The PDK used here is IHP SG13G2 with a modified .lib file: the timing, capacitance and power values were changed, while the .lef, .gds and wire RC files are unchanged. All results below are for the modified .lib, and differ from what the original PDK gives.

[config.mk]
export PLATFORM = ihp-sg13g2
export DESIGN_NAME = prio_extint_controller
export DESIGN_NICKNAME = d
export VERILOG_FILES = /design/src/rtl/prio_extint_controller.sv
export SDC_FILE = /design/constraint.sdc
export NUM_CORES = 1
export LEC_CHECK = 0
export ABC_CLOCK_PERIOD_IN_PS = 1560
export CELL_PAD_IN_SITES_DETAIL_PLACEMENT = 1
export CELL_PAD_IN_SITES_GLOBAL_PLACEMENT = 1
export CORE_MARGIN = 20
export CORE_UTILIZATION = 49
export CTS_CLUSTER_DIAMETER = 200
export DETAILED_ROUTE_END_ITERATION = 16
export DONT_BUFFER_PORTS = 1
export LIB_FILES = /design/modified/sg13g2_stdcell_typ_1p20V_25C.lib
export MAX_ROUTING_LAYER = Metal4
export PLACE_DENSITY = 0.89
export SYNTH_ARGS = -nofsm -noshare
export SYNTH_HDL_FRONTEND = slang
export SYNTH_SLANG_ARGS = --single-unit
[constraint.sdc]
create_clock -name clk -period 1.56 [get_ports clk]
set_input_delay 0 -clock clk [delete_from_list [all_inputs] [get_ports clk]]
set_output_delay 0 -clock clk [all_outputs]
set_load 0.1 [all_outputs]
[src/rtl/prio_extint_controller.sv]
// Prioritised external interrupt controller: synchronised edge/level sources with
// PEND/ENABLE/MODE/CLAIM word registers on a simple request/response bus.

module prio_extint_controller #(
  parameter int unsigned              SRC_NUM       = 8,
  parameter int unsigned              SYNC_STAGES   = 2,
  parameter int unsigned              VA_WIDTH      = 4,
  parameter int unsigned              BUS_WIDTH     = 32,
  parameter int unsigned              BUS_ACC_WIDTH = 2,
  parameter logic [BUS_ACC_WIDTH-1:0] BUS_ACC_4B    = BUS_ACC_WIDTH'(2)
) (
  input  logic                     clk,
  input  logic                     rstn,
  output logic                     ext_int_trigger,
  input  logic                     ext_int_handled,
  input  logic [SRC_NUM-1:0]       ext_int_from,
  input  logic [VA_WIDTH-1:0]      addr,
  input  logic                     w_rb,
  input  logic [BUS_ACC_WIDTH-1:0] acc,
  input  logic [BUS_WIDTH-1:0]     wdata,
  input  logic                     req,
  output logic [BUS_WIDTH-1:0]     rdata,
  output logic                     resp,
  output logic                     fault
);

  localparam int unsigned CLAIM_W  = $clog2(SRC_NUM + 1);
  localparam int unsigned WARM_MAX = SYNC_STAGES + 1;
  localparam int unsigned WARM_W   = $clog2(WARM_MAX + 1);

  localparam logic [VA_WIDTH-1:0] A_PEND  = VA_WIDTH'(0);
  localparam logic [VA_WIDTH-1:0] A_EN    = VA_WIDTH'(4);
  localparam logic [VA_WIDTH-1:0] A_MODE  = VA_WIDTH'(8);
  localparam logic [VA_WIDTH-1:0] A_CLAIM = VA_WIDTH'(12);

  logic [1:0]           rst_sync_q;
  logic                 rst_int_n;
  logic [SRC_NUM-1:0]   line_sync;
  logic [SRC_NUM-1:0]   pend_q, pend_d, enable_q, enable_d, mode_q, mode_d, prev_q;
  logic [SRC_NUM-1:0]   masked, win_oh, clr, edge_det;
  logic [CLAIM_W-1:0]   win_id;
  logic [WARM_W-1:0]    warm_q, warm_d;
  logic                 armed, addr_ok, invalid, acc_ok, claim_rd;
  logic [BUS_WIDTH-1:0] rdata_q, rdata_d, rd_val;
  logic                 resp_q, resp_d;
  logic                 unused_wdata;

  // Reset asserts asynchronously but releases on a clock edge.
  always_ff @(posedge clk or negedge rstn) begin
    if (!rstn) rst_sync_q <= '0;
    else       rst_sync_q <= {rst_sync_q[0], 1'b1};
  end
  assign rst_int_n = rst_sync_q[1];

  if (SYNC_STAGES == 0) begin : g_nosync
    assign line_sync = ext_int_from;
  end else begin : g_sync
    logic [SRC_NUM-1:0] sync_q [SYNC_STAGES];
    always_ff @(posedge clk or negedge rst_int_n) begin
      if (!rst_int_n) begin
        for (int unsigned i = 0; i < SYNC_STAGES; i++) sync_q[i] <= '0;
      end else begin
        sync_q[0] <= ext_int_from;
        for (int unsigned i = 1; i < SYNC_STAGES; i++) sync_q[i] <= sync_q[i-1];
      end
    end
    assign line_sync = sync_q[SYNC_STAGES-1];
  end

  assign masked          = pend_q & enable_q;
  assign ext_int_trigger = |masked;
  assign armed           = (warm_q == WARM_W'(WARM_MAX));
  assign fault           = req & invalid;
  assign unused_wdata    = ^wdata;

  // Bus decode, claim arbitration and pending-bit update.
  always_comb begin
    addr_ok  = (addr == A_PEND) || (addr == A_EN) || (addr == A_MODE) || (addr == A_CLAIM);
    invalid  = (acc != BUS_ACC_4B) || !addr_ok || (w_rb && (addr == A_CLAIM));
    acc_ok   = req && !invalid;
    claim_rd = acc_ok && !w_rb && (addr == A_CLAIM);
    win_oh   = masked & (~masked + SRC_NUM'(1));
    win_id   = '0;
    for (int i = int'(SRC_NUM) - 1; i >= 0; i--) begin
      if (masked[i]) win_id = CLAIM_W'(i + 1);
    end

    clr = '0;
    if (acc_ok && w_rb && (addr == A_PEND)) clr = clr | wdata[SRC_NUM-1:0];
    if (claim_rd || ext_int_handled)        clr = clr | win_oh;

    // Lines already high when reset released must not look like fresh edges.
    edge_det = armed ? (line_sync & ~prev_q) : '0;
    warm_d   = armed ? warm_q : warm_q + WARM_W'(1);
    pend_d   = (mode_q & line_sync) | (~mode_q & (edge_det | (pend_q & ~clr)));

    enable_d = enable_q;
    mode_d   = mode_q;
    if (acc_ok && w_rb && (addr == A_EN))   enable_d = wdata[SRC_NUM-1:0];
    if (acc_ok && w_rb && (addr == A_MODE)) mode_d   = wdata[SRC_NUM-1:0];

    case (addr)
      A_PEND:  rd_val = BUS_WIDTH'(pend_q);
      A_EN:    rd_val = BUS_WIDTH'(enable_q);
      A_MODE:  rd_val = BUS_WIDTH'(mode_q);
      A_CLAIM: rd_val = BUS_WIDTH'(win_id);
      default: rd_val = '0;
    endcase
    rdata_d = (acc_ok && !w_rb) ? rd_val : rdata_q;
    resp_d  = acc_ok;
  end

  always_ff @(posedge clk or negedge rst_int_n) begin
    if (!rst_int_n) begin
      pend_q   <= '0;
      enable_q <= '1;
      mode_q   <= '0;
      prev_q   <= '0;
      warm_q   <= '0;
      rdata_q  <= '0;
      resp_q   <= 1'b0;
    end else begin
      pend_q   <= pend_d;
      enable_q <= enable_d;
      mode_q   <= mode_d;
      prev_q   <= line_sync;
      warm_q   <= warm_d;
      rdata_q  <= rdata_d;
      resp_q   <= resp_d;
    end
  end

  assign rdata = rdata_q;
  assign resp  = resp_q;

endmodule
[ihp-sg13g2_excerpts/config.mk]
# Excerpt of ihp-sg13g2/config.mk
# A value set with ?= is a default, which the design's own settings replace.
export DONT_USE_CELLS += \
sg13g2_lgcp_1 \
sg13g2_sighold \
sg13g2_slgcp_1 \
sg13g2_dfrbp_2
export CORE_MARGIN ?= 17.5
export PLACE_DENSITY ?= 0.65
export MIN_ROUTING_LAYER    ?= Metal2
export MAX_ROUTING_LAYER    ?= Metal5
[ihp-sg13g2_excerpts/tech.lef]
# Excerpt of ihp-sg13g2/lef/sg13g2_tech.lef
LAYER Metal2
  TYPE ROUTING ;
  DIRECTION VERTICAL ;
  PITCH 0.48 ;
  WIDTH 0.20 ;
END Metal2
LAYER Metal3
  TYPE ROUTING ;
  DIRECTION HORIZONTAL ;
  PITCH 0.42 ;
  WIDTH 0.20 ;
END Metal3
LAYER Metal4
  TYPE ROUTING ;
  DIRECTION VERTICAL ;
  PITCH 0.48 ;
  WIDTH 0.20 ;
END Metal4
LAYER Metal5
  TYPE ROUTING ;
  DIRECTION HORIZONTAL ;
  PITCH 0.42 ;
  WIDTH 0.20 ;
END Metal5
# Excerpt of ihp-sg13g2/lef/sg13g2_stdcell.lef
SITE CoreSite
  CLASS CORE ;
  SIZE 0.48 BY 3.78 ;
END CoreSite
[ihp-sg13g2_excerpts/setRC.tcl]
# Excerpt of ihp-sg13g2/setRC.tcl
# kohm/um and pF/um, for estimates until the routed wires are extracted.
set_layer_rc -layer Metal2 -resistance 2.53519E-03 -capacitance 1.69121E-04
set_layer_rc -layer Metal3 -resistance 1.54329E-03 -capacitance 1.82832E-04
set_layer_rc -layer Metal4 -resistance 6.31424E-04 -capacitance 1.66454E-04
set_layer_rc -layer Metal5 -resistance 6.84051E-04 -capacitance 8.57431E-05
set_wire_rc -signal -resistance 2.07259E-03 -capacitance 1.73072E-04
set_wire_rc -clock -resistance 2.48603E-03 -capacitance 1.44812E-04
[ihp-sg13g2_excerpts/modified/cells.lib]
/* modified .lib: these are not the original PDK's values */
/* An excerpt, not the whole library; the values are the modified ones that the flow read. Cells:
   for some kinds of gate, the type with the most instances after synthesis of the first run. It
   also covers part of the worst setup path after layout of the first run. Some of that path's arcs
   have their delay table, with only the index points near the path's slews and loads. Where several
   tables fit an arc's edges, the slowest sets its delay; tables that set no delay on this path are
   left out. The other tables are samples, cut to their first index points. Other cells, attributes
   and tables are omitted. */
/* /design/modified/sg13g2_stdcell_typ_1p20V_25C.lib (modified) */
library (sg13g2_stdcell_typ_1p20V_25C) {
  delay_model : table_lookup;
  capacitive_load_unit (1,pf);
  leakage_power_unit : "1pW";
  time_unit : "1ns";
  voltage_unit : "1V";
  nom_voltage : 1.2;
  power_lut_template (POWER_7x7ds1) {
    variable_1 : input_transition_time;
    variable_2 : total_output_net_capacitance;
  }
  lu_table_template (TIMING_DELAY_7x7ds1) {
    variable_1 : input_net_transition;
    variable_2 : total_output_net_capacitance;
  }
  power_lut_template (passive_POWER_7x1ds1) {
    variable_1 : input_transition_time;
  }
  cell (sg13g2_a21oi_1) {
    area : 9.072;
    cell_leakage_power : 258.718;
    pin (Y) {
      direction : "output";
      function : "!((A1*A2)+B1)";
    }
    pin (A1) {
      direction : "input";
      capacitance : 0.00253169;
    }
    pin (A2) {
      direction : "input";
      capacitance : 0.00256157;
    }
    pin (B1) {
      direction : "input";
      capacitance : 0.00241776;
    }
  }
  cell (sg13g2_a22oi_1) {
    area : 10.8486;
    pin (Y) {
      direction : "output";
      function : "!((A1*A2)+(B1*B2))";
      timing () {
        related_pin : "B1";
        timing_sense : negative_unate;
        timing_type : combinational;
        when : "(A1 * !A2)";
        cell_rise (TIMING_DELAY_7x7ds1) {
          index_1 ("0.0186, 0.0966");
          index_2 ("0.001, 0.0234");
          values ( \
            "0.0496006, 0.164678", \
            "0.0762064, 0.195947" \
          );
        }
      }
    }
    pin (A1) {
      direction : "input";
      capacitance : 0.00260703;
    }
    pin (A2) {
      direction : "input";
      capacitance : 0.00260038;
    }
    pin (B1) {
      direction : "input";
      capacitance : 0.00255181;
    }
    pin (B2) {
      direction : "input";
      capacitance : 0.00253293;
    }
  }
  cell (sg13g2_and4_1) {
    area : 14.5152;
    cell_leakage_power : 262.803;
    pin (X) {
      direction : "output";
      function : "(A*B*C*D)";
      timing () {
        related_pin : "A";
        timing_sense : positive_unate;
        timing_type : combinational;
        cell_rise (TIMING_DELAY_7x7ds1) {
          index_1 ("0.0186, 0.0966, 0.174");
          index_2 ("0.001, 0.0234, 0.039");
          values ( \
            "0.0648563, 0.11209, 0.138064", \
            "0.0820002, 0.129625, 0.155553", \
            "0.0960022, 0.14415, 0.17025" \
          );
        }
      }
    }
    pin (A) {
      direction : "input";
      capacitance : 0.00175363;
    }
    pin (B) {
      direction : "input";
      capacitance : 0.00184688;
    }
    pin (C) {
      direction : "input";
      capacitance : 0.00184348;
    }
    pin (D) {
      direction : "input";
      capacitance : 0.00184937;
    }
  }
  cell (sg13g2_buf_1) {
    area : 7.2576;
    cell_leakage_power : 274.689;
    pin (X) {
      direction : "output";
      function : "A";
    }
    pin (A) {
      direction : "input";
      capacitance : 0.00203705;
    }
  }
  cell (sg13g2_dfrbpq_1) {
    area : 48.9888;
    cell_leakage_power : 1220.13;
    pin (Q) {
      direction : "output";
      function : "IQ";
      timing () {
        related_pin : "CLK";
        timing_sense : non_unate;
        timing_type : rising_edge;
        cell_fall (TIMING_DELAY_7x7ds1) {
          index_1 ("0.0186, 0.0966");
          index_2 ("0.001, 0.0234, 0.039");
          values ( \
            "0.138857, 0.188206, 0.219358", \
            "0.172705, 0.222168, 0.253443" \
          );
        }
      }
    }
    pin (CLK) {
      direction : "input";
      capacitance : 0.00282507;
      internal_power () {
        rise_power (passive_POWER_7x1ds1) {
          index_1 ("0.0186, 0.0966, 0.174");
          values ( \
            "0.00894791, 0.00863501, 0.00865639" \
          );
        }
      }
    }
    pin (D) {
      direction : "input";
      capacitance : 0.00144801;
    }
    pin (RESET_B) {
      direction : "input";
      capacitance : 0.00518839;
    }
    ff (IQ,IQN) {
      clear : "RESET_B'";
      clocked_on : "CLK";
      next_state : "D";
    }
  }
  cell (sg13g2_dlygate4sd3_1) {
    area : 16.3296;
    pin (X) {
      direction : "output";
      function : "A";
      timing () {
        related_pin : "A";
        timing_sense : positive_unate;
        timing_type : combinational;
        cell_rise (TIMING_DELAY_7x7ds1) {
          index_1 ("0.0186, 0.0966");
          index_2 ("0.001, 0.0234, 0.039");
          values ( \
            "0.26914, 0.329905, 0.364882", \
            "0.300822, 0.361617, 0.396531" \
          );
        }
        cell_fall (TIMING_DELAY_7x7ds1) {
          index_1 ("0.0186, 0.0966");
          index_2 ("0.001, 0.0234");
          values ( \
            "0.279965, 0.340901", \
            "0.313619, 0.374535" \
          );
        }
      }
    }
    pin (A) {
      direction : "input";
      capacitance : 0.00135158;
    }
  }
  cell (sg13g2_inv_1) {
    area : 5.4432;
    cell_leakage_power : 133.567;
    pin (Y) {
      direction : "output";
      function : "!(A)";
      timing () {
        related_pin : "A";
        timing_sense : negative_unate;
        timing_type : combinational;
        cell_rise (TIMING_DELAY_7x7ds1) {
          index_1 ("0.0186, 0.0966, 0.174");
          index_2 ("0.001, 0.0234, 0.039");
          values ( \
            "0.0199478, 0.08235, 0.124293", \
            "0.0386384, 0.123558, 0.167172", \
            "0.0479755, 0.156199, 0.2049" \
          );
        }
      }
    }
    pin (A) {
      direction : "input";
      capacitance : 0.00206456;
    }
  }
  cell (sg13g2_mux2_1) {
    area : 18.144;
    cell_leakage_power : 539.482;
    pin (X) {
      direction : "output";
      function : "(!S*A0)+(S*A1)";
      timing () {
        related_pin : "A0";
        timing_sense : positive_unate;
        timing_type : combinational;
        cell_rise (TIMING_DELAY_7x7ds1) {
          index_1 ("0.0186, 0.0966, 0.174");
          index_2 ("0.001, 0.0234, 0.039");
          values ( \
            "0.0521009, 0.0986729, 0.127947", \
            "0.0755211, 0.122313, 0.15165", \
            "0.0914583, 0.138839, 0.16827" \
          );
        }
      }
      internal_power () {
        related_pin : "S";
        rise_power (POWER_7x7ds1) {
          index_1 ("0.0186, 0.0966, 0.174");
          index_2 ("0.001, 0.0234, 0.039");
          values ( \
            "0.00798756, 0.00832249, 0.00834669", \
            "0.00790718, 0.00822512, 0.00827651", \
            "0.00787972, 0.00813536, 0.00818957" \
          );
        }
      }
    }
    pin (A0) {
      direction : "input";
      capacitance : 0.00255811;
    }
    pin (A1) {
      direction : "input";
      capacitance : 0.00265384;
    }
    pin (S) {
      direction : "input";
      capacitance : 0.00464629;
    }
  }
  cell (sg13g2_nand2_1) {
    area : 7.2576;
    cell_leakage_power : 234.8;
    pin (Y) {
      direction : "output";
      function : "!(A*B)";
    }
    pin (A) {
      direction : "input";
      capacitance : 0.00271277;
    }
    pin (B) {
      direction : "input";
      capacitance : 0.00279943;
    }
  }
  cell (sg13g2_nand2b_1) {
    area : 9.072;
    pin (Y) {
      direction : "output";
      function : "!(!A_N*B)";
      timing () {
        related_pin : "A_N";
        timing_sense : positive_unate;
        timing_type : combinational;
        cell_fall (TIMING_DELAY_7x7ds1) {
          index_1 ("0.0186, 0.0966");
          index_2 ("0.001, 0.0234, 0.039");
          values ( \
            "0.0538793, 0.13647, 0.191578", \
            "0.081578, 0.164679, 0.219919" \
          );
        }
      }
    }
    pin (A_N) {
      direction : "input";
      capacitance : 0.00210765;
    }
    pin (B) {
      direction : "input";
      capacitance : 0.00284385;
    }
  }
  cell (sg13g2_nand4_1) {
    area : 10.8864;
    pin (Y) {
      direction : "output";
      function : "!(A*B*C*D)";
      timing () {
        related_pin : "D";
        timing_sense : negative_unate;
        timing_type : combinational;
        cell_rise (TIMING_DELAY_7x7ds1) {
          index_1 ("0.0186, 0.0966");
          index_2 ("0.001, 0.0234");
          values ( \
            "0.029392, 0.0860998", \
            "0.0581175, 0.123803" \
          );
        }
        cell_fall (TIMING_DELAY_7x7ds1) {
          index_1 ("0.0186, 0.0966, 0.174");
          index_2 ("0.001, 0.0234, 0.039");
          values ( \
            "0.0713424, 0.224365, 0.329758", \
            "0.0935628, 0.249387, 0.35509", \
            "0.10879, 0.269555, 0.37572" \
          );
        }
      }
    }
    pin (A) {
      direction : "input";
      capacitance : 0.00269877;
    }
    pin (B) {
      direction : "input";
      capacitance : 0.00282972;
    }
    pin (C) {
      direction : "input";
      capacitance : 0.00284733;
    }
    pin (D) {
      direction : "input";
      capacitance : 0.00281938;
    }
  }
  cell (sg13g2_nor2_1) {
    area : 7.2576;
    cell_leakage_power : 165.018;
    pin (Y) {
      direction : "output";
      function : "!(A+B)";
      timing () {
        related_pin : "A";
        timing_sense : negative_unate;
        timing_type : combinational;
        cell_rise (TIMING_DELAY_7x7ds1) {
          index_1 ("0.0186, 0.0966");
          index_2 ("0.001, 0.0234, 0.039");
          values ( \
            "0.0260077, 0.107209, 0.162872", \
            "0.0406786, 0.126505, 0.182355" \
          );
        }
      }
    }
    pin (A) {
      direction : "input";
      capacitance : 0.00203726;
    }
    pin (B) {
      direction : "input";
      capacitance : 0.00195577;
    }
  }
  cell (sg13g2_o21ai_1) {
    area : 9.072;
    cell_leakage_power : 287.473;
    pin (Y) {
      direction : "output";
      function : "!((A1+A2)*B1)";
      timing () {
        related_pin : "A1";
        timing_sense : negative_unate;
        timing_type : combinational;
        cell_rise (TIMING_DELAY_7x7ds1) {
          index_1 ("0.0186, 0.0966, 0.174");
          index_2 ("0.001, 0.0234, 0.039");
          values ( \
            "0.051468, 0.172193, 0.254858", \
            "0.0734182, 0.197145, 0.280027", \
            "0.0876907, 0.218499, 0.301685" \
          );
        }
      }
      internal_power () {
        related_pin : "B1";
        rise_power (POWER_7x7ds1) {
          index_1 ("0.0186, 0.0966, 0.174");
          index_2 ("0.001, 0.0234, 0.039");
          values ( \
            "0.00124282, 0.0016197, 0.00161411", \
            "0.00113027, 0.00144649, 0.00147509", \
            "0.00123908, 0.00134034, 0.0014404" \
          );
        }
      }
    }
    pin (A1) {
      direction : "input";
      capacitance : 0.00337155;
    }
    pin (A2) {
      direction : "input";
      capacitance : 0.0033406;
    }
    pin (B1) {
      direction : "input";
      capacitance : 0.00320963;
    }
  }
  cell (sg13g2_or2_1) {
    area : 9.072;
    cell_leakage_power : 168.896;
    pin (X) {
      direction : "output";
      function : "(A+B)";
      timing () {
        related_pin : "A";
        timing_sense : positive_unate;
        timing_type : combinational;
        cell_rise (TIMING_DELAY_7x7ds1) {
          index_1 ("0.0186, 0.0966, 0.174");
          index_2 ("0.001, 0.0234");
          values ( \
            "0.035511, 0.0770748", \
            "0.0589242, 0.100818", \
            "0.0740231, 0.116464" \
          );
        }
      }
    }
    pin (A) {
      direction : "input";
      capacitance : 0.00180219;
    }
    pin (B) {
      direction : "input";
      capacitance : 0.0016769;
    }
  }
  cell (sg13g2_tiehi) {
    area : 7.2576;
    cell_leakage_power : 89.4218;
    pin (L_HI) {
      direction : "output";
      function : "1";
    }
  }
}
(results with the modified .lib)
* After elaboration in Yosys (flattened, before gate mapping)
Cells that the tools add are included.
** Word-level totals
- Flip-flop bits (word level) :: 85
- Input bits :: 51
- Output and inout bits :: 35
- Logic and storage cells :: 62
** Operators by class
- Add/subtract/negate cells :: 2
- Equal/unequal tests :: 5
- Multiplexer cells :: 12
- Bitwise operators :: 14
- Reduce and logical (&&, ||, !) cells :: 19
** Operators by type and width (number)
- AND 8 bit :: 6
- 2-to-1 mux 4 bit :: 8
- NOT 8 bit :: 4
- case mux 8 bit (4 select lines) :: 1
- 2-to-1 mux 8 bit :: 3
- OR 8 bit :: 3
- adder 8 x 1 -> 8 bit (second input constant) :: 1
- equality test 4 bit (second input constant) :: 2
- logical AND 1 bit :: 8
- OR reduction 8 bit :: 1
- logical OR 1 bit :: 6
- equality test 4 x 3 -> 1 bit (second input constant) :: 1
- logical NOT 4 bit :: 1
- logical NOT 1 bit :: 3
- adder 2 x 1 -> 2 bit (second input constant) :: 1
- equality test 2 bit (second input constant) :: 1
- inequality test 2 bit (second input constant) :: 1
- AND 1 bit :: 1

* Longest topological paths before layout
Gate-level depths: netlist of the first run.
- Depth after elaboration :: 19
- Gate-level depth with buffers :: 7
- Gate-level depth less buffers :: 5

* Worst setup path after synthesis of the first run
OpenSTA, ideal clock, no wires.
- Kind :: input-to-output
- Start point :: input port addr[2]
- End point :: output port fault
- Arrival :: 0.797 ns
- Data required time :: 1.560 ns
- Path slack :: 0.763 ns
- Stages on the path :: 4
- Buffers on the path :: 2
- Cells stage by stage :: buf_4 > buf_2 > nand3_1 > a21oi_1
** Between the ends
- Cells in the longest elaborated chain, start to end :: 8
- Elaborated cells on any way between the ends :: 12
- Those cells by class :: eq/ne: 3; bitwise: 1; reduce/logical: 8
** RTL lines
- from (decl) :: RTL line 17 : input logic [VA_WIDTH-1:0] addr,
- equality test 4 x 3 -> 1 bit or logical NOT 4 bit (tied branches) :: RTL line 78 : addr_ok = (addr == A_PEND) || (addr == A_EN) || (addr == A_MODE) || (addr == A_CLAIM);
- logical OR 1 bit (3 in a row) :: RTL line 78
- logical NOT 1 bit :: RTL line 79 : invalid = (acc != BUS_ACC_4B) || !addr_ok || (w_rb && (addr == A_CLAIM));
- logical OR 1 bit :: RTL line 79
- logical OR 1 bit (*) :: RTL line 79
- AND 1 bit (*) :: RTL line 73 : assign fault = req & invalid;
- to (decl) :: RTL line 24 : output logic fault
Every way passes the cells marked *; elsewhere a longest branch is shown, timed or not.

* Worst setup path in the final report of the first run
- Start point :: register enable_q[5]
- End point :: register rdata_q[2] (netlist: rdata[2])
** Between the ends
- Cells in the longest elaborated chain, start to end :: 8
** RTL lines
- from (decl) :: RTL line 39 : logic [SRC_NUM-1:0] pend_q, pend_d, enable_q, enable_d, mode_q, mode_d, prev_q;
- from (signal assigned) :: RTL line 124 : enable_q <= enable_d;
- AND 8 bit :: RTL line 70 : assign masked = pend_q & enable_q;
- 2-to-1 mux 4 bit (6 in a row) :: RTL line 85 : if (masked[i]) win_id = CLAIM_W'(i + 1);
- case mux 8 bit (4 select lines) :: RTL line 102 : case (addr)
- to (signal assigned) :: RTL line 128 : rdata_q <= rdata_d;
- to (decl) :: RTL line 44 : logic [BUS_WIDTH-1:0] rdata_q, rdata_d, rd_val;
Every way passes these cells.
A chain may end at the register's enable or synchronous reset.

* Cells and area after synthesis of the first run, for the excerpt's cell types
** Cells by type
- dfrbpq_1 :: number 61, area 2988.3 um^2
- buf_1 :: number 24, area 174.2 um^2
- o21ai_1 :: number 23, area 208.7 um^2
- nand2_1 :: number 23, area 166.9 um^2
- nor2_1 :: number 21, area 152.4 um^2
- mux2_1 :: number 15, area 272.2 um^2
- a21oi_1 :: number 14, area 127.0 um^2
- nand2b_1 :: number 11, area 99.8 um^2
- inv_1 :: number 10, area 54.4 um^2
- a22oi_1 :: number 6, area 65.1 um^2
- or2_1 :: number 3, area 27.2 um^2
- nand4_1 :: number 2, area 21.8 um^2
- and4_1 :: number 1, area 14.5 um^2
- tiehi :: number 1, area 7.3 um^2
- other types (20) :: number 43, area 596.9 um^2
- all cells :: number 258, area 4976.7 um^2

* Slew, load and delay along the final worst setup path of the first run
With extracted wires. A load is pins plus wire; the timer also models wire resistance, so a delay can differ from the table's value at that load.
** Launch
- Kind :: reg-to-reg
- Launch clock arrival :: 0.2344 ns
** Arc by arc
- dfrbpq_1 :: timing arc CLK -> Q, edges rise -> fall, input wire delay 0.0000 ns, slew at the input 0.0227 ns, fanout 3, output load 0.0142 pF, arc delay 0.1696 ns, arrival at the output 0.4040 ns
- nand2b_1 :: timing arc A_N -> Y, edges fall -> fall, input wire delay 0.0002 ns, slew at the input 0.0465 ns, fanout 4, output load 0.0169 pF, arc delay 0.1224 ns, arrival at the output 0.5265 ns
- nand4_1 :: timing arc D -> Y, edges fall -> rise, input wire delay 0.0002 ns, slew at the input 0.0951 ns, fanout 3, output load 0.0134 pF, arc delay 0.0938 ns, arrival at the output 0.6205 ns
- nand4_1 :: timing arc D -> Y, edges rise -> fall, input wire delay 0.0002 ns, slew at the input 0.0741 ns, fanout 1, output load 0.0027 pF, arc delay 0.0989 ns, arrival at the output 0.7196 ns
- dlygate4sd3_1 :: timing arc A -> X, edges fall -> fall, input wire delay 0.0000 ns, slew at the input 0.0726 ns, fanout 1, output load 0.0032 pF, arc delay 0.3092 ns, arrival at the output 1.0289 ns
- a22oi_1 :: timing arc B1 -> Y, edges fall -> rise, input wire delay 0.0000 ns, slew at the input 0.0292 ns, fanout 1, output load 0.0086 pF, arc delay 0.0925 ns, arrival at the output 1.1214 ns
- dlygate4sd3_1 :: timing arc A -> X, edges rise -> rise, input wire delay 0.0001 ns, slew at the input 0.0944 ns, fanout 1, output load 0.0079 pF, arc delay 0.3185 ns, arrival at the output 1.4401 ns
** End of the path
- Arrival :: 1.4402 ns
- Data required time :: 1.6858 ns
- Path slack :: 0.2456 ns

(results with the modified .lib)
==> run_results.csv, run 1 <==
group,metric,value,unit
clock_network,tritoncts,"done",
sta,worstMarginPinSlew,398,ps
synthesis,avgSynthCellArea,19.3,um2
clock_network,ctsRootBufferMaster,"buf_4",
placement,post-dp-hpwl,6.64,mm
sta,fin_skew,4.69,ps
global_routing,first_global_vias,2169,
critical_path,crit_fanout,4,
placement,place.gp.congestion,0.649,
clock_network,clockBufferDepth,2,
pwr,peakVddDrop,4080,uV
critical_path,worstRegToRegCells,6,
clock_network,cts_buffers,17,
critical_path,crit_type,"reg -> reg",
critical_path,worst_ep_arrival_time,1440,ps
synthesis,yosys.area.top_type_share,0.600,
drt,via_per_inst,6.12,
layout,area_delta_synth_final,19.8,%
sta,setup_tns,0,ps
critical_path,worstPathRequired,1690,ps
sta,rsz0062_at_grt,"no",
drt,drt_iter0_drc,102,
floorplan,fp.coreArea,9480,um2
sta,slew_viol_final,0,
layout,multiInputGateArea,1610,um2
layout,layout_common_cells,"61 x dfrbpq_1, 35 x dlygate4sd3_1, 24 x tielo, 23 x nand2_1, 23 x o21ai_1",
floorplan,n_tap_cell,0,
worst_hold_path,hold_class,"in -> reg",
worst_hold_path,whs_path_depth,2,
layout,layout_commonest_cell,"dfrbpq_1",
synthesis,yosys_warnings,1,
clock_network,post-cts-setup-buffers,0,
sta,slew_headroom,0.841,
sta,timing.fmax,761,MHz
sta,finalSetupViolCount,0,
job,drv_cap,0,
clock_network,cts-htree-levels,4,
floorplan,initial_utilization,0.525,
layout,ff_latch_area,2990,um2
floorplan,die_h,141,um
floorplan,row_count,25,
global_routing,grt_overflow_total,0,
sta,finalHoldViolations,0,
pwr,power.density,586,nW/um2
floorplan,die_w,141,um
synthesis,ys_seq_area_frac,0.600,
clock_network,postCtsHoldBufs,34,
synthesis,netlist_instances,258,
floorplan,pin_count,86,
drt,ant_nets,0,
run_status,status,"finished with violations",
sta,fanout_violations,1,
critical_path,r2r_setup_slack,250,ps
drt,wl_per_cell,30.9,um
global_routing,grtUsageTotal,0.102,
synthesis,syn_area,4980,um2
synthesis,synth-seq-cells,61,
pwr,leakagePower,429,nW
layout,nFillCells,560,
critical_path,setup.worst_path.start_class,"flip-flop",
synthesis,ys_types,34,
critical_path,cp-end-kind,"flip-flop",
drt,dr.pass1.iters,4,
synthesis,synth_area_leader_cell,"dfrbpq_1",
drt,drt_wl_total,9.87,mm
sta,fin_crit,1310,ps
layout,fin_nets,370,
global_routing,grt_start_max_net_pins,17,
pwr,p_total,3.50,mW
run_status,violations,"fanout limit",
floorplan,fp.dieArea,19800,um2
placement,port_buffers,0,
clock_network,cts_resized,0,
drt,drc,0,
layout,antenna_cells,0,
drt,vias,1958,
clock_network,clock_latency,240,ps
clock_network,clk_pin_slew,20,ps
synthesis,synth_area_leaders,"dfrbpq_1 60%, mux2_1 5.5%, o21ai_1 4.2%",
clock_network,clock-sinks,61,
layout,drive_above_1_share,0.0906,
global_routing,antenna_found_initial,0,
global_routing,grt_pass1_wl,15.6,mm
sta,period_share,0.843,
==> logic make-up (layout without fill, tap and decap cells) <==
group | after synthesis | after routing | synth area share
other | 2 | 25 | 0.00292
AOI/OAI and AO/OA | 48 | 48 | 0.0951
and+or+nand+nor | 88 | 88 | 0.165
DFF | 61 | 61 | 0.600
muxes | 16 | 16 | 0.0623
buffers and inverters | 43 | 82 | 0.0740
==> path summary, 6_finish.rpt <==
check,end,from
min,mode_q[0],req
min reg2reg,line_sync[4],g_sync.sync_q[12]
max,rdata[2],enable_q[5]
max in group asynchronous,enable_q[7],rst_sync_q[1]
min in group asynchronous,rst_sync_q[0],rstn
max reg2reg,rdata[2],enable_q[5]
==> flip-flops by register name, summed over array words and instances (netlist names) <==
signal / count
pend_q: 8
g_sync.sync_q: 8
warm_q: 2
line_sync: 8
enable_q: 8
resp: 1
rst_sync_q: 2
rdata: 8
prev_q: 8
mode_q: 8
==> layer usage <==
layer | routed length (um) | share of wire | global-route usage
Metal4 | 210 | 0.021 | 0.00309
Metal5 | 0 | 0 | -
Metal2 | 5450 | 0.55 | 0.191
Metal3 | 4220 | 0.43 | 0.109
==> through the flow <==
step / area (um2) / setup WS (ps) / std cells / util / hold WS, ps
after floorplan: 5140 / 317 / 281 / - / 29.0
after global placement: 4950 / 796 / 264 / 0.522 / 29.2
after detailed placement: 4950 / 768 / 264 / 0.522 / 29.2
after CTS: 5940 / 323 / 318 / 0.627 / 1.50
after global routing: 5960 / 170 / 320 / 0.629 / 1.21
final: 5960 / 246 / 320 / 0.629 / 18.1
==> critical path, cell delays in order, from the launching register on <==
cell and delay [ps]:
dfrbpq_1 170, nand2b_1 120, nand4_1 90, nand4_1 100
dlygate4sd3_1 310, a22oi_1 90, dlygate4sd3_1 320
==> final cells by class <==
class | count | area share
clock buffer | 20 | 0.0730
inverter | 11 | 0.0110
multi-input combinational | 152 | 0.269
sequential | 61 | 0.501
tie | 25 | 0.0304
timing repair buffer | 51 | 0.115
==> report_power, final <==
part           internal, mW  switching, mW
registers              1.84          0.224
logic                 0.130          0.287
clock network         0.591          0.419
total                  2.57          0.930
==> Yosys cell counts <==
master    number
a21oi_1       14
a221oi_1       5
a22oi_1        6
and3_1         1
and4_1         1
buf_1         24
buf_2          1
buf_4          5
buf_8          2
dfrbpq_1      61
inv_1         10
inv_4          1
mux2_1        15
mux4_1         1
nand2_1       23
nand2b_1      11
nand2b_2       1
nand3_1        1
nand3b_1       4
nand4_1        2
nor2_1        21
nor2_2         1
nor2b_1        7
nor3_1         2
nor3_2         1
nor4_1         2
nor4_2         3
o21ai_1       23
or2_1          3
or3_1          2
or3_2          1
or4_2          1
tiehi          1
tielo          1
Note: power is estimated with default switching activity, not from simulation.
==> run 2, diff against run 1 <==
Settings changed: ABC_CLOCK_PERIOD_IN_PS 1560 to 1250.
Clock period 1.56 ns to 1.25 ns, I/O delays scaled along.
(results with the modified .lib)
==> run_results.csv, run 2 (synthesis gave the netlist of run 1 again) <==
group,metric,value,unit
floorplan,pin_count,86,
placement,place.gp.congestion,0.648,
sta,finalHoldViolations,0,
run_status,violations,"fanout limit",
floorplan,initial_utilization,0.525,
sta,period_share,0.966,
critical_path,timing.rr.start,"enable_q[6]",
clock_network,cts-htree-levels,4,
pwr,peakVddDrop,5810,uV
drt,ant_nets,0,
pwr,power.density,729,nW/um2
sta,fin_crit,1210,ps
critical_path,cp-end-kind,"flip-flop",
global_routing,antenna_found_initial,0,
layout,antenna_cells,0,
clock_network,clockBufferDepth,2,
critical_path,crit_end,"rdata[2]",
global_routing,grt_start_max_net_pins,17,
layout,layout_commonest_cell,"dfrbpq_1",
clock_network,clock_latency,240,ps
clock_network,ctsRootBufferMaster,"buf_4",
critical_path,worst_ep_arrival_time,1340,ps
critical_path,path_cells,"nand2b_2 -> nand4_1 -> nand4_1 -> dlygate4sd3_1 -> a22oi_1 -> dlygate4sd3_1",
pwr,leakagePower,424,nW
critical_path,worstPathRequired,1380,ps
floorplan,die_h,141,um
placement,port_buffers,0,
floorplan,fp.dieArea,19800,um2
drt,via_per_inst,6.14,
layout,drive_above_1_share,0.109,
drt,wl_per_cell,31.4,um
sta,slew_viol_final,0,
drt,drt_wl_total,10.4,mm
critical_path,worst_path_max_delay_cell,"dlygate4sd3_1",
critical_path,crit_type,"reg -> reg",
run_status,status,"finished with violations",
critical_path,r2r_setup_slack,40,ps
drt,vias,2025,
drt,drc,0,
clock_network,clk_pin_slew,20,ps
sta,slew_headroom,0.850,
worst_hold_path,hold_class,"in -> reg",
sta,fanout_violations,1,
layout,area_delta_synth_final,21.4,%
critical_path,cp_num_buf_inv,2,
clock_network,tritoncts,"done",
layout,fin_nets,380,
global_routing,first_global_vias,2210,
sta,holdWs,17.6,ps
global_routing,grtUsageTotal,0.102,
critical_path,slowest_delay,310,ps
sta,finalSetupViolCount,0,
sta,fin_skew,3.66,ps
job,drv_cap,0,
critical_path,crit_fanout,3,
placement,post-dp-hpwl,7.06,mm
critical_path,critPathTopFamily,"buffers and inverters",
critical_path,setup.worst_path.start_class,"flip-flop",
sta,worstMarginPinSlew,375,ps
floorplan,row_count,25,
critical_path,reg2reg_to,"rdata[2]",
layout,layout_common_cells,"58 x dfrbpq_1, 33 x dlygate4sd3_1, 27 x buf_1, 24 x tielo",
placement,dpl-instance-area,5010,um2
floorplan,n_tap_cell,0,
clock_network,clock-sinks,61,
sta,timing.fmax,828,MHz
layout,design_area,6040,um2
critical_path,setup.worst_path.start,"enable_q[6]",
critical_path,crit_cells,6,
global_routing,grt_pass1_wl,15.5,mm
clock_network,cts_buffers,17,
floorplan,fp.coreArea,9480,um2
drt,drt_iter0_drc,130,
critical_path,worstRegToRegCells,6,
global_routing,grt_overflow_total,0,
drt,dr.pass1.iters,4,
floorplan,die_w,141,um
## run 2: cell count changes in the layout (fill, tap and decap cells not counted), sizes merged
cell	before	now
buf	36	48
dlygate4sd3	35	33
## run 2: what timing repair did
action                                  CTS  global route
hold endpoints to repair                 43             0
endpoints found under the setup margin    0             1
setup buffers                             0             4
hold buffers                             33             0
gates resized for setup                   0             6
## run 2: stage by stage
stage | utilization | power [mW] | cells | setup TNS, ps | setup WS, ps
floorplan | - | 2.93 | 281 | 0 | 7.25
global placement | 0.528 | 3.00 | 272 | 0 | 486
detailed placement | 0.528 | 3.04 | 272 | 0 | 454
CTS | 0.631 | 4.39 | 325 | 0 | 0.436
global route | 0.638 | 4.57 | 330 | -3.47 | -3.47
finish | 0.638 | 4.40 | 330 | 0 | 42.4
## run 2: metal layers
layer   share of wire  wire, um  vias up  global-route usage
Metal5              0         0        -                   -
Metal4          0.015       158        0             0.00214
Metal3           0.42      4360       31               0.111
Metal2           0.56      5850      961               0.188
Metal1              -         -     1033                   -
## run 2: worst min-delay path, stage by stage
cell and delay [ps]:
or2_1 60, nor2_1 30, a221oi_1 40, a21oi_1 50
o21ai_1 40
## run 2: area by class of cell
cell class,count,area (um2)
fillers,558,3440
clock buffers,20,435
inverters,11,65.3
flip-flops and latches,61,2990
multi-input cells,152,1620
repair buffers,61,744
tie cells,25,181
## run 2: where the power goes
group          total (mW)  internal [mW]  switching [mW]
Combinational       0.734          0.176           0.558
Clock                1.27          0.738           0.529
Sequential           2.40           2.30          0.0970
## run 2: worst min path at each step
stage	slack, ps	start	end	cells after the start
after floorplan	30	ext_int_from[2]	g_sync.sync_q[10]	0
after global placement	30	ext_int_from[3]	g_sync.sync_q[11]	0
after detailed placement	30	ext_int_from[1]	g_sync.sync_q[9]	0
after CTS	1	addr[2]	rdata[0]	5
after global routing	8	w_rb	mode_q[0]	2
final	20	addr[2]	rdata[0]	5
==> run 3, diff against run 2 <==
Settings changed: CORE_ASPECT_RATIO set to 1.25.
(results with the modified .lib)
==> run_results.csv, run 3 (synthesis gave the netlist of run 1 again) <==
group,metric,value,unit
placement,dpl.cell_count,273,
layout,antenna_cells,0,
pwr,power.density,734,nW/um2
global_routing,antenna_found_initial,0,
sta,slew_viol_final,0,
layout,layout_common_cells,"61 x dfrbpq_1, 31 x dlygate4sd3_1, 24 x tielo, 24 x buf_1",
critical_path,cp-end-kind,"output pin",
critical_path,setup.worst_path.start_class,"flip-flop",
critical_path,worst_ep_arrival_time,1050,ps
sta,fanout_violations,1,
drt,dr.pass1.iters,4,
run_status,status,"finished with violations",
clock_network,clk_pin_slew,20,ps
floorplan,fp.dieArea,19900,um2
drt,drt_wl_total,10.2,mm
sta,fin_skew,3.49,ps
worst_hold_path,hold_class,"in -> reg",
placement,place.gp.congestion,0.678,
critical_path,crit_fanout,4,
floorplan,row_count,29,
drt,wl_per_cell,31.5,um
global_routing,grt_pass1_wl,16.1,mm
placement,post-dp-hpwl,6.85,mm
drt,metal2_length,5.80,mm
sta,holdWs,11.4,ps
drt,drc,0,
pwr,p_switching,1.17,mW
global_routing,grt_start_max_net_pins,17,
layout,fin_nets,375,
critical_path,path_cells,"nand2b_1 -> nand4_1 -> nor2_1 -> nand2_1 -> buf_1",
clock_network,clockBufferDepth,2,
drt,wl_metal4,228,um
sta,worstMarginPinSlew,376,ps
drt,drt_iter0_drc,98,
placement,port_buffers,0,
sta,setup_slack,203,ps
layout,final_util,0.606,
drt,ant_nets,0,
floorplan,initial_utilization,0.506,
drt,vias,2018,
job,drv_cap,0,
global_routing,grt_overflow_total,0,
sta,fin_crit,1050,ps
layout,drive_above_1_share,0.0923,
sta,finalSetupViolCount,0,
pwr,peakVddDrop,4710,uV
pwr,internal-power,3.20,mW
drt,dr_wl_metal3,4.20,mm
critical_path,worstPathRequired,1250,ps
pwr,p_clk_frac,0.290,
clock_network,cts_buffers,17,
floorplan,n_tap_cell,0,
critical_path,crit_type,"reg -> out",
layout,fin_cells,325,
sta,rsz0062_at_grt,"no",
sta,slew_headroom,0.850,
layout,layout_commonest_cell,"dfrbpq_1",
sta,period_share,0.837,
run_status,violations,"fanout limit",
clock_network,clock_latency,240,ps
floorplan,die_h,153,um
drt,top_layer,"Metal4",
global_routing,first_global_vias,2175,
sta,timing.fmax,955,MHz
global_routing,grtUsageTotal,0.105,
pwr,p_sw_frac,0.268,
floorplan,pin_count,86,
critical_path,worst_path_max_delay_cell,"buf_1",
sta,finalHoldViolations,0,
floorplan,die_w,130,um
pwr,leakagePower,460,nW
drt,via_per_inst,6.21,
layout,area_delta_synth_final,19.9,%
clock_network,clock-sinks,61,
placement,dpl_worst_slack,447,ps
critical_path,slowest_delay,230,ps
sta,setup_tns,0,ps
clock_network,ctsRootBufferMaster,"buf_4",
floorplan,fp.coreArea,9840,um2
pwr,power_frac_comb,0.164,
clock_network,tritoncts,"done",
pwr,seq_power_share,0.546,
clock_network,cts-htree-levels,4,
-- run 3: critical path: cells and delay by family (launching register included) --
| family | cells | cell delay (ps) |
|---|---|---|
| buffers and inverters | 1 | 230 |
| and+or+nand+nor | 4 | 420 |
| DFF | 1 | 170 |
-- run 3: power groups by stage --
stage / Sequential (mW) / Clock (mW) / Combinational, mW
2_1_floorplan: 2.57 / 0 / 0.360
4_1_cts: 2.38 / 1.29 / 0.699
3_5_place_dp: 2.40 / 0 / 0.635
3_3_place_gp: 2.39 / 0 / 0.614
6_report: 2.39 / 1.27 / 0.716
5_1_grt: 2.40 / 1.37 / 0.767
-- run 3: final cells by class --
class                           count  area [um2]
Sequential cell                    61        2990
Timing Repair Buffer               56         689
Clock buffer                       20         435
Inverter                           11        65.3
Multi-Input combinational cell    152        1610
Tie cell                           25         181
Fill cell                         591        3870
-- run 3: path summary, 6_finish.rpt --
check                                  start               to  slack [ps]  cells after the start
hold / removal                          w_rb        mode_q[2]          10                      2
setup / recovery                 enable_q[5]  ext_int_trigger         200                      5
hold reg to reg            g_sync.sync_q[11]     line_sync[3]         170                      0
max in group asynchronous      rst_sync_q[1]      enable_q[7]         530                      2
min in group asynchronous               rstn    rst_sync_q[0]         160                      1
setup reg to reg                 enable_q[5]         rdata[2]         260                      5
-- run 3: what timing repair did --
action	CTS	global route
gates resized for setup	0	0
hold endpoints to repair	43	0
hold buffers	31	0
setup buffers	0	0
-- run 3: per-layer routing --
layer	global-route usage	vias to the layer above
Metal2	0.207	959
Metal4	0	0
Metal5	-	-
Metal1	-	1026
Metal3	0.106	33
-- run 3: per-stage QoR --
step / power [mW] / cell area, um2
3_3_place_gp: 3.00 / 5020
3_5_place_dp: 3.03 / 5020
6_report: 4.38 / 5970
4_1_cts: 4.37 / 5960
2_1_floorplan: 2.93 / 5140
5_1_grt: 4.55 / 5970
